File: config.mk
export PLATFORM = asap7
export DESIGN_NAME = ika87ad_opfetch
export DESIGN_NICKNAME = d
export VERILOG_FILES = /design/src/rtl/ika87ad_pkg.sv /design/src/rtl/ika87ad_opfetch.sv
export SDC_FILE = /design/constraint.sdc
export NUM_CORES = 1
export LEC_CHECK = 0
export ABC_AREA = 1
export BUFFER_PORTS_ARGS = -buffer_cell BUFx4_ASAP7_75t_R
export CAP_MARGIN = 20
export CORE_MARGIN = 2
export CORE_UTILIZATION = 43
export CORNER = TC
export CTS_CLUSTER_DIAMETER = 15
export CTS_CLUSTER_SIZE = 16
export DETAILED_ROUTE_END_ITERATION = 6
export HOLD_SLACK_MARGIN = 2.0
export PLACE_DENSITY = 0.73
export SYNTH_ARGS = -nofsm -noshare
export SYNTH_HDL_FRONTEND = slang
export SYNTH_SLANG_ARGS = --single-unit
File: constraint.sdc
# times in ps, capacitances in fF
create_clock -name i_CLK -period 271 [get_ports i_CLK]
set_input_delay 27.1 -clock i_CLK [delete_from_list [all_inputs] [get_ports i_CLK]]
set_output_delay 27.1 -clock i_CLK [all_outputs]
set_load 5 [all_outputs]
File: src/rtl/ika87ad_pkg.sv
// Shared IKA87AD definitions: prefix bytes, opcode page encodings, the HARDI
// pseudo-opcode and the opcode-fetch state enum.
package ika87ad_pkg;

    localparam logic [7:0] PFX_48 = 8'h48;
    localparam logic [7:0] PFX_60 = 8'h60;
    localparam logic [7:0] PFX_64 = 8'h64;
    localparam logic [7:0] PFX_70 = 8'h70;
    localparam logic [7:0] PFX_74 = 8'h74;

    localparam logic [2:0] PAGE_0 = 3'd0;
    localparam logic [2:0] PAGE_1 = 3'd1;
    localparam logic [2:0] PAGE_2 = 3'd2;
    localparam logic [2:0] PAGE_3 = 3'd3;
    localparam logic [2:0] PAGE_4 = 3'd4;
    localparam logic [2:0] PAGE_5 = 3'd5;

    localparam logic [7:0] OP_HARDI = 8'h73;

    typedef enum logic [1:0] {
        FETCH_IDLE = 2'd0,
        FETCH_PFX  = 2'd1,
        FETCH_HOLD = 2'd2
    } fetch_state_e;

    // Returns {is_prefix, page}; non-prefix bytes map to page 0.
    function automatic logic [3:0] pfx_to_page(input logic [7:0] b);
        logic [3:0] r;
        case (b)
            PFX_48:  r = {1'b1, PAGE_1};
            PFX_60:  r = {1'b1, PAGE_2};
            PFX_64:  r = {1'b1, PAGE_3};
            PFX_70:  r = {1'b1, PAGE_4};
            PFX_74:  r = {1'b1, PAGE_5};
            default: r = {1'b0, PAGE_0};
        endcase
        return r;
    endfunction

endpackage

File: src/rtl/ika87ad_opfetch.sv
// Opcode fetch / prefix sequencer: turns the prefetch byte stream into a
// registered {page, opcode} for the decoder and injects HARDI at boundaries.
module ika87ad_opfetch
    import ika87ad_pkg::*;
(
    input  logic       i_CLK,
    input  logic       i_RST,
    input  logic       i_FLUSH,
    input  logic [7:0] i_BYTE,
    input  logic       i_BYTE_VALID,
    output logic       o_BYTE_READY,
    input  logic       i_IRQ_PEND,
    output logic       o_IRQ_TAKEN,
    output logic [7:0] o_OPCODE,
    output logic [2:0] o_OPCODE_PAGE,
    output logic       o_OP_VALID,
    input  logic       i_OP_READY,
    output logic       o_OP_INJECTED,
    output logic       o_BOUNDARY
);

    // Byte handshake: a byte is consumed on a rising edge where
    // i_BYTE_VALID && o_BYTE_READY; an opcode is consumed where
    // o_OP_VALID && i_OP_READY. Neither side may retract a raised valid.

    fetch_state_e state, state_n;
    logic [2:0]   pfx_page, pfx_page_n;
    logic         load;
    logic [7:0]   load_opcode;
    logic [2:0]   load_page;
    logic         load_injected;
    logic [3:0]   pfx_info;

    assign pfx_info = pfx_to_page(i_BYTE);

    always_comb begin
        state_n       = state;
        pfx_page_n    = pfx_page;
        o_BYTE_READY  = 1'b0;
        o_IRQ_TAKEN   = 1'b0;
        load          = 1'b0;
        load_opcode   = i_BYTE;
        load_page     = PAGE_0;
        load_injected = 1'b0;

        if (i_RST) begin
            state_n = FETCH_IDLE;
        end else if (i_FLUSH) begin
            state_n    = FETCH_IDLE;
            pfx_page_n = PAGE_0;
        end else begin
            case (state)
                FETCH_IDLE: begin
                    if (i_IRQ_PEND) begin
                        o_IRQ_TAKEN   = 1'b1;
                        load          = 1'b1;
                        load_opcode   = OP_HARDI;
                        load_injected = 1'b1;
                        state_n       = FETCH_HOLD;
                    end else begin
                        o_BYTE_READY = 1'b1;
                        if (i_BYTE_VALID) begin
                            if (pfx_info[3]) begin
                                pfx_page_n = pfx_info[2:0];
                                state_n    = FETCH_PFX;
                            end else begin
                                load    = 1'b1;
                                state_n = FETCH_HOLD;
                            end
                        end
                    end
                end
                // Second byte is always an opcode, even if it looks like a prefix.
                FETCH_PFX: begin
                    o_BYTE_READY = 1'b1;
                    if (i_BYTE_VALID) begin
                        load       = 1'b1;
                        load_page  = pfx_page;
                        pfx_page_n = PAGE_0;
                        state_n    = FETCH_HOLD;
                    end
                end
                FETCH_HOLD: begin
                    if (i_OP_READY) state_n = FETCH_IDLE;
                end
                default: state_n = FETCH_IDLE;
            endcase
        end
    end

    always_ff @(posedge i_CLK or posedge i_RST) begin
        if (i_RST) begin
            state         <= FETCH_IDLE;
            pfx_page      <= PAGE_0;
            o_OPCODE      <= 8'h00;
            o_OPCODE_PAGE <= PAGE_0;
            o_OP_VALID    <= 1'b0;
            o_OP_INJECTED <= 1'b0;
            o_BOUNDARY    <= 1'b1;
        end else begin
            state      <= state_n;
            pfx_page   <= pfx_page_n;
            o_OP_VALID <= (state_n == FETCH_HOLD);
            o_BOUNDARY <= (state_n == FETCH_IDLE);
            if (load) begin
                o_OPCODE      <= load_opcode;
                o_OPCODE_PAGE <= load_page;
                o_OP_INJECTED <= load_injected;
            end
        end
    end

endmodule

* After elaboration in Yosys (flattened, before gate mapping) *
Cells that the tools add are included.

word-level totals
  output and inout bits = 16
  logic and storage cells = 62
  flip-flop bits (word level) = 19
  bits of input ports = 14

operators by class
  multiplexer cells = 38
  bitwise gates (word level) = 1
  reduce and logical (&&, ||, !) cells = 4
  eq/ne operators = 12

operators by type and width
  operator            number
  $eq 8x7->1 const B  5
  $mux 8              4
  $mux 3              9
  $pmux 4 s5          1
  $mux 2              7
  $mux 1              13
  $ne 3x3->1 const B  4
  $pmux 2 s3          1
  $pmux 3 s2          1
  $reduce_and 6->1    1
  $eq 2x2->1 const B  2
  $logic_not 2->1     2
  $pmux 1 s2          2
  $reduce_bool 3->1   1
  $eq 2x1->1 const B  1
  $not 1->1           1

* Logic depth before layout (Yosys ltp) *
Gate-level depths: netlist of the first run.

  depth in word-level cells = 9
  gate-level depth with buffers = 9
  gate-level depth less buffers = 8

* Worst setup path before layout of the first run *
OpenSTA, ideal clock, no wires.

  kind = reg2reg
  from = reg, netlist name o_OP_VALID
  to = reg o_OPCODE[0]
  cell stages (with the launch flop) = 8
  data required time = 248.0 ps
  setup time = 23.0 ps
  slack = 19.8 ps
  data arrival time = 228.2 ps
  cell sequence = DFFASRHQNx1 > INVx1 > OR3x1 > BUFx6f > INVx5 > OR2x2 > NAND3x1 > NAND2x2

RTL lines
  element               RTL line                text
  end signal, assigned  ika87ad_opfetch.sv:106  o_OPCODE <= load_opcode;
  end, declared         ika87ad_opfetch.sv:14   output logic [7:0] o_OPCODE,

* Worst setup path after layout of the first run *
  from = reg state[0]
  to = reg o_OPCODE[0]

between the ends
  longest elaborated chain between the ends = 4
  elaborated cells between the ends (all ways) = 8
  classes of those cells = eq/ne: 1; mux: 6; reduce/logical: 1

RTL lines
  element                                               RTL line                text
  start, declared                                       ika87ad_opfetch.sv:26   fetch_state_e state, state_n;
  start signal, assigned                                ika87ad_opfetch.sv:101  state <= state_n;
  $eq 2x1->1 / $logic_not 2->1 (equally long branches)  ika87ad_opfetch.sv:52   case (state)
  $pmux 1 s2 / $mux 8 (equally long branches)           ika87ad_opfetch.sv:52
  $mux 1 / $mux 8 (equally long branches)               ika87ad_opfetch.sv:48   end else if (i_FLUSH) begin
  $mux 1 / $mux 8 (equally long branches)               ika87ad_opfetch.sv:46   if (i_RST) begin

Several ways; a longest one is shown, not always the timed one.
A chain may end at the register's enable or synchronous reset.

==> out/metrics.sh, run 1 <==
DETAIL-ROUTE-ANTENNA-NETS=0
REGISTER_CLOCK_PIN_SLEW_ON_THE_REPORTED_WORST_SETUP_AND_HOLD_PATHS_PS=31
HOLD_VIOL_FINAL=0
N_ANTENNA_CELL=0
SYNTHTOPCELLSBYAREA='DFFASRHQNx1 38%, OAI21x1 14%, NAND2x1 12%'
GRT_SETUP_UNREPAIRED='false'
HIGHEST_LAYER='M5'
POWER_mW=0.2077
PATH_BUF_INV=2
SYNTH.DISTINCT_CELLS=21
HOLD_PATH.STARTPOINT='i_BYTE[4]'
LAYOUT_CELL_SHARE_WITH_DRIVE_STRENGTH_BEYOND_1=0.2690
YS_DOMINANT_REG_CELL='DFFASRHQNx1'
CAP_VIOLATIONS=0
CRITPATHMAXSTAGEDELAY_PS=70
WHS_PATH_DEPTH=4
CORE.ROWCOUNT=23
TIMING.REG2REG.WORST_PATH_DEPTH=7
TIMING.CRITICAL_PATH.CELLS='INVx1 > NAND2x1 > NOR2x1 > AOI21x1 > BUFx3 > OAI21x1 > NAND2x2'
NUM_IO_PINS=30
CRIT_FANOUT=8
VIA_COUNT=1214
CLOCKBUFFERDEPTH=2
CRIT_FAMILY='flip-flops'
SETUP.WORST_PATH.CLASS='reg -> reg'
PLACEDCELLCOUNT=234
NNETSFINAL=212
CRIT_CELLS=7
PORT_BUFFERS=29
VDD.IR_DROP.WORST_V=0.002509
REMAINING_GLOBAL_ROUTE_OVERFLOW=0
CORE_AREA_UM2=39.57
WORST_HOLD_CHECK_PATH_TYPE='in -> reg'
POWER_DENSITY_nW_PER_UM2=8741
SYN_AREA_UM2=18.01
LAYOUT_FILLERS=217
FINAL_PERIOD_MINUS_WORST_SETUP_SLACK_PS=256.1
GLOBALROUTETOTALUTIL=0.03794
SYN-MEAN-INSTANCE-AREA_UM2=0.1259
FIN_SKEW_PS=3.294
SLOWEST_STAGE='DFFASRHQNx1'
MAX_SLEW_MARGIN=0.5180
STARTPOINT_OF_THE_WORST_SETUP_TIMING_PATH='state[0]'
GP_ROUTABILITY_CONGESTION=0.4753
CTS-BUFFERS-INSERTED=3
SYNTHTOPCELLSBYCOUNT='30 x INVx1, 24 x NAND2x1, 21 x OAI21x1'
SYNTH.YOSYS.WARNINGS=1
WORST_MARGIN_PIN_SLEW_PS=154.2
FP.DIEH_UM=10.47
CTS_TREE='done'
SYNTH.YOSYS.SEQ_AREA_SHARE=0.3789
WIRELENGTH_M2_UM=136
ROUTED-WL-M3_UM=151
FINALWIRELENGTH_UM=325
SYNTHCELLS=143
DR_WL_M4_UM=19
GRT_PASS1_WL_UM=546
FF_LATCH_AREA_UM2=6.823
WORSTSKEWPAIRLATENCY_PS=45
PLACEDINSTANCEAREA_UM2=22.86
ROUTEDWLPERCELL_UM=1.337
END_KIND='register'
POST-ROUTE-CELL-AREA_UM2=23.77
FLOORPLAN.INITIALDENSITY=0.4550
DIE_AREA_UM2=109.6
GRT_MAX_DEGREE=19
CLOCK.FMAX_MHz=3904
YS_FF_LATCH=18
CELLLEAKAGEPOWER_nW=17.02
ENDPOINTS_FAILING_SETUP=0
SYNTH-ASYNC-RESET-RATIO=1.000
DRT_ITER0_MARKERS=35
SYNTH_MOST_COMMON_CELL='INVx1'
OUTCOME='finished, final reports clean'
SLEW_VIOLATIONS=0
SETUP.REG_TO_REG.WORST_SLACK_PS=15
WORSTREG2REGSTART='state[0]'
SYNTHDOMINANTCELLAREASHARE=0.3789
VIA_PER_INST=4.996
FIRST_GLOBAL_VIAS=1171
ROOT_BUFFER='BUFx2'
CRIT_START_CATEGORY='register'
FLOW.AREA_GROWTH_FROM_SYNTHESIS_PCT=31.99
CTS-HTREE-LEVELS=1
CP.ARRIVAL_PS=285
SETUP_TNS_PS=0
POST_LAYOUT_NONFILLER_INSTANCES=243
HOLD_BUFFERS=0
MULTIINPUTGATEAREA_UM2=9.200
DRC=0
CLOCK_SINKS=18
POST-DP-HPWL_UM=283.7
FP.DIEW_UM=10.47
FIRSTDRTPASSITERS=2
FINALCOREUTILIZATION=0.6006
WORSTPATHREQUIRED_PS=300
NETLIST.TOP_CELL.BY_AREA='DFFASRHQNx1'
LAYOUT_WORST_PATH_CYCLE_SHARE=0.9452
## cell usage in the layout (no fill, tap or decap), drive strengths merged
| master | synthesis | layout |
|---|---|---|
| AND3 | 2 | 2 |
| INV | 32 | 32 |
| NAND2 | 25 | 25 |
| AND2 | 6 | 6 |
| OR3 | 7 | 7 |
| OAI21 | 21 | 21 |
| OR2 | 1 | 1 |
| NOR2 | 12 | 12 |
| NAND3 | 8 | 8 |
| TIEHI | 1 | 18 |
| AOI21 | 4 | 4 |
| DFFASRHQN | 18 | 18 |
| AO21 | 1 | 1 |
| OAI22 | 1 | 1 |
| BUF | 4 | 41 |
## cell type report
| type | instances | share of cell area |
|---|---|---|
| clock buffers | 4 | 0.01656 |
| repair buffers | 37 | 0.1564 |
| well taps | 46 | 0.05644 |
| tie cells | 18 | 0.03313 |
| inverters | 32 | 0.06319 |
| multi-input cells | 88 | 0.3871 |
| flip-flops and latches | 18 | 0.2871 |
## cell families after synthesis
logic type | Yosys count | share of synthesized area
other | 1 | 0.002429
DFF | 18 | 0.3789
and+or+nand+nor | 61 | 0.3352
buffers and inverters | 36 | 0.1085
AOI/OAI and AO/OA | 27 | 0.1749
## sequential cells by signal, indices dropped and copies added (netlist names)
name           flops
o_OPCODE           8
o_OPCODE_PAGE      3
pfx_page           3
o_BOUNDARY         1
o_OP_INJECTED      1
o_OP_VALID         1
state              1
## what timing repair did
item,in CTS,in global routing
gates resized for setup,1,0
setup buffers,3,2
endpoints found under the setup margin,2,1
pin swaps,0,1
## power by group
| part | total, mW | internal (mW) | switching (mW) |
|---|---|---|---|
| Clock | 0.0479 | 0.0238 | 0.0241 |
| Combinational | 0.0900 | 0.0353 | 0.0546 |
| Sequential | 0.0699 | 0.0668 | 0.00301 |
| Total | 0.208 | 0.126 | 0.0818 |
## through the flow
step / setup slack [ps] / hold WS (ps)
global route: 6.673 / 14.55
finish: 14.86 / 16.28
detailed placement: 3.924 / 56.94
CTS: 4.634 / 14.84
floorplan: 19.78 / 38.76
global placement: 11.13 / 56.57
## layer usage
metal	vias to the layer above	GRT usage
M4	18	0.01130
M1	526	-
M5	0	0.02175
M3	54	0.06806
M7	-	0
M6	0	0
M2	616	0.08526
## final timing paths
kind	to
max reg2reg	o_OPCODE[0]
min reg2reg	o_OP_INJECTED
max in group asynchronous	o_BOUNDARY
min in group asynchronous	o_OP_VALID
min	pfx_page[1]
max	o_OPCODE[0]
## tightest hold or removal path: cells and delay by family
family,cells,cell delay (ps)
AO/OA/AOI/OAI,1,8
buffers and inverters,1,21
AND/OR/NAND/NOR,2,24
Power figures use the tool's default switching activity.
==> run 2: changes to the inputs <==
Settings changed: CTS_CLUSTER_DIAMETER 15 to default, REMOVE_ABC_BUFFERS from default to 1.
==> run 2 against run 1 <==
Net effect: power grew 0.89%; worst setup slack got worse by 3.5 ps; via count grew 8.2%; highest routed layer unchanged.
==> out/metrics.sh, run 2 (synthesized netlist as in run 1, its figures left out) <==
OUTCOME='finished, final reports clean'
GP_ROUTABILITY_CONGESTION=0.5098  # +7.3%
LAYOUT.CELLS.MOST_COMMON_LIST='30 x INVx1, 29 x BUFx4, 24 x NAND2x1'
SLEW_VIOLATIONS=0  # unchanged
LAYOUT_TOP_REGISTERS='o_OPCODE (8), o_OPCODE_PAGE (3), pfx_page (3)'
END_KIND='output port'
POWER_DENSITY_nW_PER_UM2=8754  # +0.15%
MAX_SLEW_MARGIN=0.5204  # +0.002357
DR_WL_M4_UM=26  # +37%
HOLD_BUFFERS=0  # unchanged
REGISTER_CLOCK_PIN_SLEW_ON_THE_REPORTED_WORST_SETUP_AND_HOLD_PATHS_PS=33  # +2 ps
STARTPOINT_OF_THE_WORST_SETUP_TIMING_PATH='state[0]'
HOLD_VIOL_FINAL=0  # unchanged
FINAL_PERIOD_MINUS_WORST_SETUP_SLACK_PS=259.6  # +3.470 ps
CLOCK.FMAX_MHz=3852  # -1.3%
LAYOUT_WORST_PATH_CYCLE_SHARE=0.9580  # +0.01280
ROUTED-WL-M3_UM=184  # +22%
WORST_MARGIN_PIN_SLEW_PS=153.5  # -0.7541 ps
GLOBALROUTETOTALUTIL=0.04148  # +0.003544
VDD.IR_DROP.WORST_V=0.002367  # -5.7%
FP.DIEH_UM=10.47  # unchanged
ROOT_BUFFER='BUFx2'
DETAIL-ROUTE-ANTENNA-NETS=0  # unchanged
TIMING.REG2REG.WORST_PATH_DEPTH=7  # unchanged
TOP_REGISTER='o_OPCODE'
N_ANTENNA_CELL=0  # unchanged
DPL_WORST_SLACK_PS=1.939  # -1.985 ps
FP.DIEW_UM=10.47  # unchanged
CORE.ROWCOUNT=23  # unchanged
WORSTPATHREQUIRED_PS=244  # -56 ps
REMAINING_GLOBAL_ROUTE_OVERFLOW=0  # unchanged
LAYOUT.CELLS.MOST_COMMON='INVx1'
SETUP.WORST_PATH.CLASS='reg -> out'
CTS-HTREE-LEVELS=1  # unchanged
MULTIINPUTGATEAREA_UM2=9.200  # unchanged
SETUP.REG_TO_REG.WORST_SLACK_PS=13  # -2 ps
DRC=0  # unchanged
CLOCK_SINKS=18  # unchanged
NNETSFINAL=214  # +0.94%
GRT_SETUP_UNREPAIRED='false'
TIMING.CRITICAL_PATH.TO='o_IRQ_TAKEN'
LARGEST_REG_FLOPS=8  # unchanged
LAYOUT_FILLERS=230  # +6.0%
GRT_PASS1_WL_UM=600  # +9.9%
FINALCOREUTILIZATION=0.6050  # +0.004421
LAYOUT_CELL_SHARE_WITH_DRIVE_STRENGTH_BEYOND_1=0.2764  # +0.007346
FLOW.AREA_GROWTH_FROM_SYNTHESIS_PCT=32.96
FIRST_GLOBAL_VIAS=1314  # +12%
CELLLEAKAGEPOWER_nW=17.38  # +2.1%
WHS_PS=16.00  # -0.2851 ps
WHS_PATH_DEPTH=3  # -1
DRT_ITER0_MARKERS=46  # +31%
VIA_PER_INST=5.359  # +7.3%
CORE_AREA_UM2=39.57  # unchanged
NUM_IO_PINS=30  # unchanged
FIN_WS_PS=11.39  # -3.470 ps
CAP_VIOLATIONS=0  # unchanged
DIE_AREA_UM2=109.6  # unchanged
ROUTEDWLPERCELL_UM=1.449  # +8.3%
CRIT_START_CATEGORY='register'
SETUP_TNS_PS=0  # unchanged
POST-DP-HPWL_UM=292.3  # +3.0%
PLACEDCELLCOUNT=234  # unchanged
WIRELENGTH_M2_UM=128  # -5.9%
WORSTSKEWPAIRLATENCY_PS=46  # about the same
CTS-BUFFERS-INSERTED=3  # unchanged
WORSTREG2REGSTART='state[0]'
FIRSTDRTPASSITERS=2  # unchanged
POST_LAYOUT_NONFILLER_INSTANCES=245  # +0.82%
VIA_COUNT=1313  # +8.2%
CP.ARRIVAL_PS=233  # -52 ps
FLOORPLAN.INITIALDENSITY=0.4550  # unchanged
CLOCKBUFFERDEPTH=2  # unchanged
GRT_MAX_DEGREE=19  # unchanged
CRIT_FANOUT=3  # -5
REGTOREGENDPOINT='o_OPCODE[0]'
PORT_BUFFERS=29  # unchanged
FINALWIRELENGTH_UM=355  # +9.2%
FIN_SKEW_PS=3.678  # +0.3836 ps
WORST_HOLD_CHECK_PATH_TYPE='in -> reg'
CTS_TREE='done'
ENDPOINTS_FAILING_SETUP=0  # unchanged
FF_LATCH_AREA_UM2=6.823  # unchanged
-- run 2: cell types whose count changed in the layout (fill, tap and decap cells not counted), sizes merged --
cell  delta
BUF      +2
-- run 2: routing by layer --
metal,vias up,part of all wire,global-route usage
M7,-,0,0
M2,695,0.36,0.08138
M1,530,-,-
M4,22,0.073,0.01604
M5,0,0.042,0.01575
M3,66,0.52,0.08787
M6,0,0,0
-- run 2: through the flow --
stage / instance area [um^2] / total power, mW
after floorplan: 18.30 / 0.1309
after global placement: 22.86 / 0.1594
after detailed placement: 22.86 / 0.1603
after CTS: 23.68 / 0.2115
after global routing: 23.94 / 0.2178
final: 23.94 / 0.2096
-- run 2: power by group --
| group | internal (mW) | switching (mW) | leakage, nW |
|---|---|---|---|
| registers | 0.0668 | 0.00331 | 2.87 |
| logic | 0.0356 | 0.0549 | 14.1 |
| clock network | 0.0238 | 0.0251 | 0.443 |
-- run 2: worst min path at each step --
stage	startpoint	end	slack, ps
finish	i_BYTE_VALID	o_BOUNDARY	16
global route	i_BYTE_VALID	o_BOUNDARY	15
CTS	i_BYTE[4]	pfx_page[1]	15
detailed placement	pfx_page[1]	pfx_page[1]	57
global placement	pfx_page[0]	pfx_page[0]	56
floorplan	i_BYTE_VALID	o_BOUNDARY	39
-- run 2: what timing repair did --
action,in CTS,in global routing
endpoints found under the setup margin,2,2
gates resized for setup,1,0
pin swaps,0,2
gates cloned,0,0
setup buffers,4,3
-- run 2: critical path, stage by stage (launching register included) --
cell and delay, ps:
DFFASRHQNx1 68, BUFx3 23, NAND2x1 11, OR3x2 45, INVx5 9, BUFx4 28
-- run 2: area by class of cell --
class                      count  area share
inverter                      32     0.06273
clock buffer                   4     0.01644
tie                           18     0.03289
timing repair buffer          39      0.1626
sequential                    18      0.2850
tap                           46     0.05603
multi-input combinational     88      0.3843
==> run 3: changes to the inputs <==
--- a/config.mk
+++ b/config.mk
@@ -18,2 +18,3 @@
 export REMOVE_ABC_BUFFERS = 1
+export SETUP_SLACK_MARGIN = 30.0
 export SYNTH_ARGS = -nofsm -noshare
--- a/constraint.sdc
+++ b/constraint.sdc
@@ -4,2 +4,2 @@
 set_output_delay 27.1 -clock i_CLK [all_outputs]
-set_load 5 [all_outputs]
+set_load 0.5 [all_outputs]
==> run 3 against run 2 <==
Net effect: cell count grew 1.6%; non-clock buffer count grew 4; sequential power is essentially flat; clock skew grew 0.19 ps; final area grew 3.0%; utilization grew 1.8 points; global-route usage grew 0.12 points; clock power is essentially flat; sequential cell count is the same; critical path depth grew 2; register-to-register slack gained 17 ps; fmax grew 7.8%; highest routed layer unchanged.
==> out/metrics.sh, run 3 (synthesized netlist as in run 1, its figures left out) <==
OUTCOME='finished, final reports clean'
LARGEST_REG_FLOPS=8  # unchanged
POWER_DENSITY_nW_PER_UM2=7945  # -9.2%
FINALWIRELENGTH_UM=373  # +5.1%
SETUP.WORST_PATH.CLASS='reg -> reg'
DRT_ITER0_MARKERS=19  # -59%
REGISTER_CLOCK_PIN_SLEW_ON_THE_REPORTED_WORST_SETUP_AND_HOLD_PATHS_PS=33  # about the same
WORST_MARGIN_PIN_SLEW_PS=155.4  # +1.942 ps
P_COMB_FRAC=0.393  # -0.039
CP.ARRIVAL_PS=270  # +38 ps
POST_LAYOUT_NONFILLER_INSTANCES=249  # +1.6%
SETUP_TNS_PS=0  # unchanged
FLOW.AREA_GROWTH_FROM_SYNTHESIS_PCT=36.93
CORE_AREA_UM2=39.57  # unchanged
HOLD_VIOL_FINAL=0  # unchanged
POST-DP-HPWL_UM=292.3  # unchanged
WORSTREG2REGSTART='o_OP_VALID'
GLOBALROUTETOTALUTIL=0.04268  # +0.001203
SLOWEST_STAGE='DFFASRHQNx1'
WORSTPATHREQUIRED_PS=300  # +56 ps
ROUTEDWLPERCELL_UM=1.498  # +3.4%
CTS_TREE='done'
POWER.NET_SWITCHING_mW=0.06879  # -17%
TIMING.CRITICAL_PATH.TO='o_OPCODE[0]'
GRT_MAX_DEGREE=19  # unchanged
VIA_COUNT=1357  # +3.4%
ENDPOINTS_FAILING_SETUP=0  # unchanged
CRIT_FAMILY='buffers and inverters'
CTS-HTREE-LEVELS=1  # unchanged
CAP_VIOLATIONS=0  # unchanged
LAYOUT_WORST_PATH_CYCLE_SHARE=0.8886  # -0.06938
WIRELENGTH_M2_UM=128  # unchanged
CELLLEAKAGEPOWER_nW=18.68  # +7.5%
TIMING.REG2REG.WORST_PATH_DEPTH=7  # unchanged
MAX_SLEW_MARGIN=0.5143  # -0.006068
CORE.ROWCOUNT=23  # unchanged
CRIT_START_CATEGORY='register'
CLOCKBUFFERDEPTH=2  # unchanged
REGTOREGENDPOINT='o_OPCODE[0]'
LAYOUT_TOP_REGISTERS='o_OPCODE (8), o_OPCODE_PAGE (3), pfx_page (3)'
CELL_INTERNAL_PWR_mW=0.1271  # +0.67%
FP.DIEH_UM=10.47  # unchanged
POWER.SHARE.SEQUENTIAL=0.358  # +0.023
CRITICAL-PATH-TOP-CELL-BY-COUNT='BUFx6f'
SLEW_VIOLATIONS=0  # unchanged
CRITPATHMAXSTAGEDELAY_PS=71  # +2 ps
CTS-BUFFERS-INSERTED=3  # unchanged
REMAINING_GLOBAL_ROUTE_OVERFLOW=0  # unchanged
LAYOUT.CELLS.MOST_COMMON_LIST='28 x INVx1, 28 x BUFx4, 23 x NAND2x1'
FINAL_PERIOD_MINUS_WORST_SETUP_SLACK_PS=240.8  # -18.80 ps
FIRSTDRTPASSITERS=2  # unchanged
NUM_IO_PINS=30  # unchanged
CRIT_CELLS=7  # +2
WHS_PS=16.21  # +0.2132 ps
FINALCOREUTILIZATION=0.6231  # +0.01806
ROOT_BUFFER='BUFx2'
SW_SHARE=0.3512  # -0.04638
STARTPOINT_OF_THE_WORST_SETUP_TIMING_PATH='o_OP_VALID'
FIRST_GLOBAL_VIAS=1348  # +2.6%
TOP_REGISTER='o_OPCODE'
NNETSFINAL=218  # +1.9%
GRT_SETUP_UNREPAIRED='true'
WORST_HOLD_CHECK_PATH_TYPE='in -> reg'
CLOCKPOWERSHARE=0.250  # +0.017
WORSTSKEWPAIRLATENCY_PS=46  # about the same
SETUP.REG_TO_REG.WORST_SLACK_PS=30  # +17 ps
DETAIL-ROUTE-ANTENNA-NETS=0  # unchanged
CLOCK_SINKS=18  # unchanged
GP_ROUTABILITY_CONGESTION=0.5098  # unchanged
N_ANTENNA_CELL=0  # unchanged
PATH_BUF_INV=3  # unchanged
GRT_PASS1_WL_UM=616  # +2.7%
VIA_PER_INST=5.450  # +1.7%
PORT_BUFFERS=29  # unchanged
DR_WL_M4_UM=29  # +12%
PLACEDCELLCOUNT=234  # unchanged
CRIT_FANOUT=8  # +5
FIN_SKEW_PS=3.864  # +0.1864 ps
VDD.IR_DROP.WORST_V=0.002365  # about the same
FP.DIEW_UM=10.47  # unchanged
DRC=0  # unchanged
ROUTED-WL-M3_UM=201  # +9.2%
CLOCK.FMAX_MHz=4153  # +7.8%
TIMING.CRITICAL_PATH.CELLS='BUFx3 > BUFx6f > AND2x4 > AOI21x1 > BUFx6f > OAI21x1 > NAND2x2'
FLOORPLAN.INITIALDENSITY=0.4550  # unchanged
DIE_AREA_UM2=109.6  # unchanged
END_KIND='register'
LAYOUT_CELL_SHARE_WITH_DRIVE_STRENGTH_BEYOND_1=0.3103  # +0.03396
-- run 3: per-stage QoR --
stage,instance area (um^2),total power [mW],setup WS (ps)
final,24.65,0.1959,30.19
after detailed placement,22.86,0.1438,1.939
after global placement,22.86,0.1429,9.154
after global routing,24.65,0.2038,23.83
after CTS,24.10,0.1970,26.94
after floorplan,18.30,0.1147,3.449
-- run 3: power by group through the flow --
stage / Sequential (mW) / Combinational, mW / Clock (mW)
3_5_place_dp: 0.0723 / 0.0715 / 0
6_report: 0.0700 / 0.0770 / 0.0489
4_1_cts: 0.0701 / 0.0768 / 0.0502
5_1_grt: 0.0703 / 0.0814 / 0.0520
2_1_floorplan: 0.0718 / 0.0429 / 0
3_3_place_gp: 0.0721 / 0.0708 / 0
-- run 3: cell type report --
cell class,count,area (um^2)
clock buffer,4,0.3937
timing repair buffer,43,4.403
tie,18,0.7873
sequential,18,6.823
fill,222,14.92
multi-input combinational,88,9.375
tap,46,1.341
inverter,32,1.531
-- run 3: repair_timing --
item	CTS	global route
gates resized for setup	4	7
pin swaps	3	18
hold buffers	0	0
setup buffers	8	3
endpoints found under the setup margin	10	12
endpoints found under the hold margin	0	0
-- run 3: per-layer routing --
| metal | global-route usage | part of all wire |
|---|---|---|
| M7 | 0 | 0 |
| M6 | 0 | 0 |
| M5 | 0.01462 | 0.038 |
| M4 | 0.01641 | 0.078 |
| M3 | 0.09428 | 0.54 |
| M2 | 0.08074 | 0.34 |
-- run 3: worst min path at each step --
stage	end	start	depth (start not counted)
6_report	pfx_page[1]	i_BYTE[4]	4
3_5_place_dp	pfx_page[1]	pfx_page[1]	1
3_3_place_gp	pfx_page[0]	pfx_page[0]	1
4_1_cts	pfx_page[1]	i_BYTE[4]	4
2_1_floorplan	o_BOUNDARY	i_BYTE_VALID	2
5_1_grt	o_BOUNDARY	i_BYTE_VALID	3
-- run 3: worst min-delay path, delay by kind of cell --
kind | cells | cell delay [ps]
AO/OA/AOI/OAI | 1 | 8
buffers and inverters | 1 | 22
AND/OR/NAND/NOR | 2 | 25
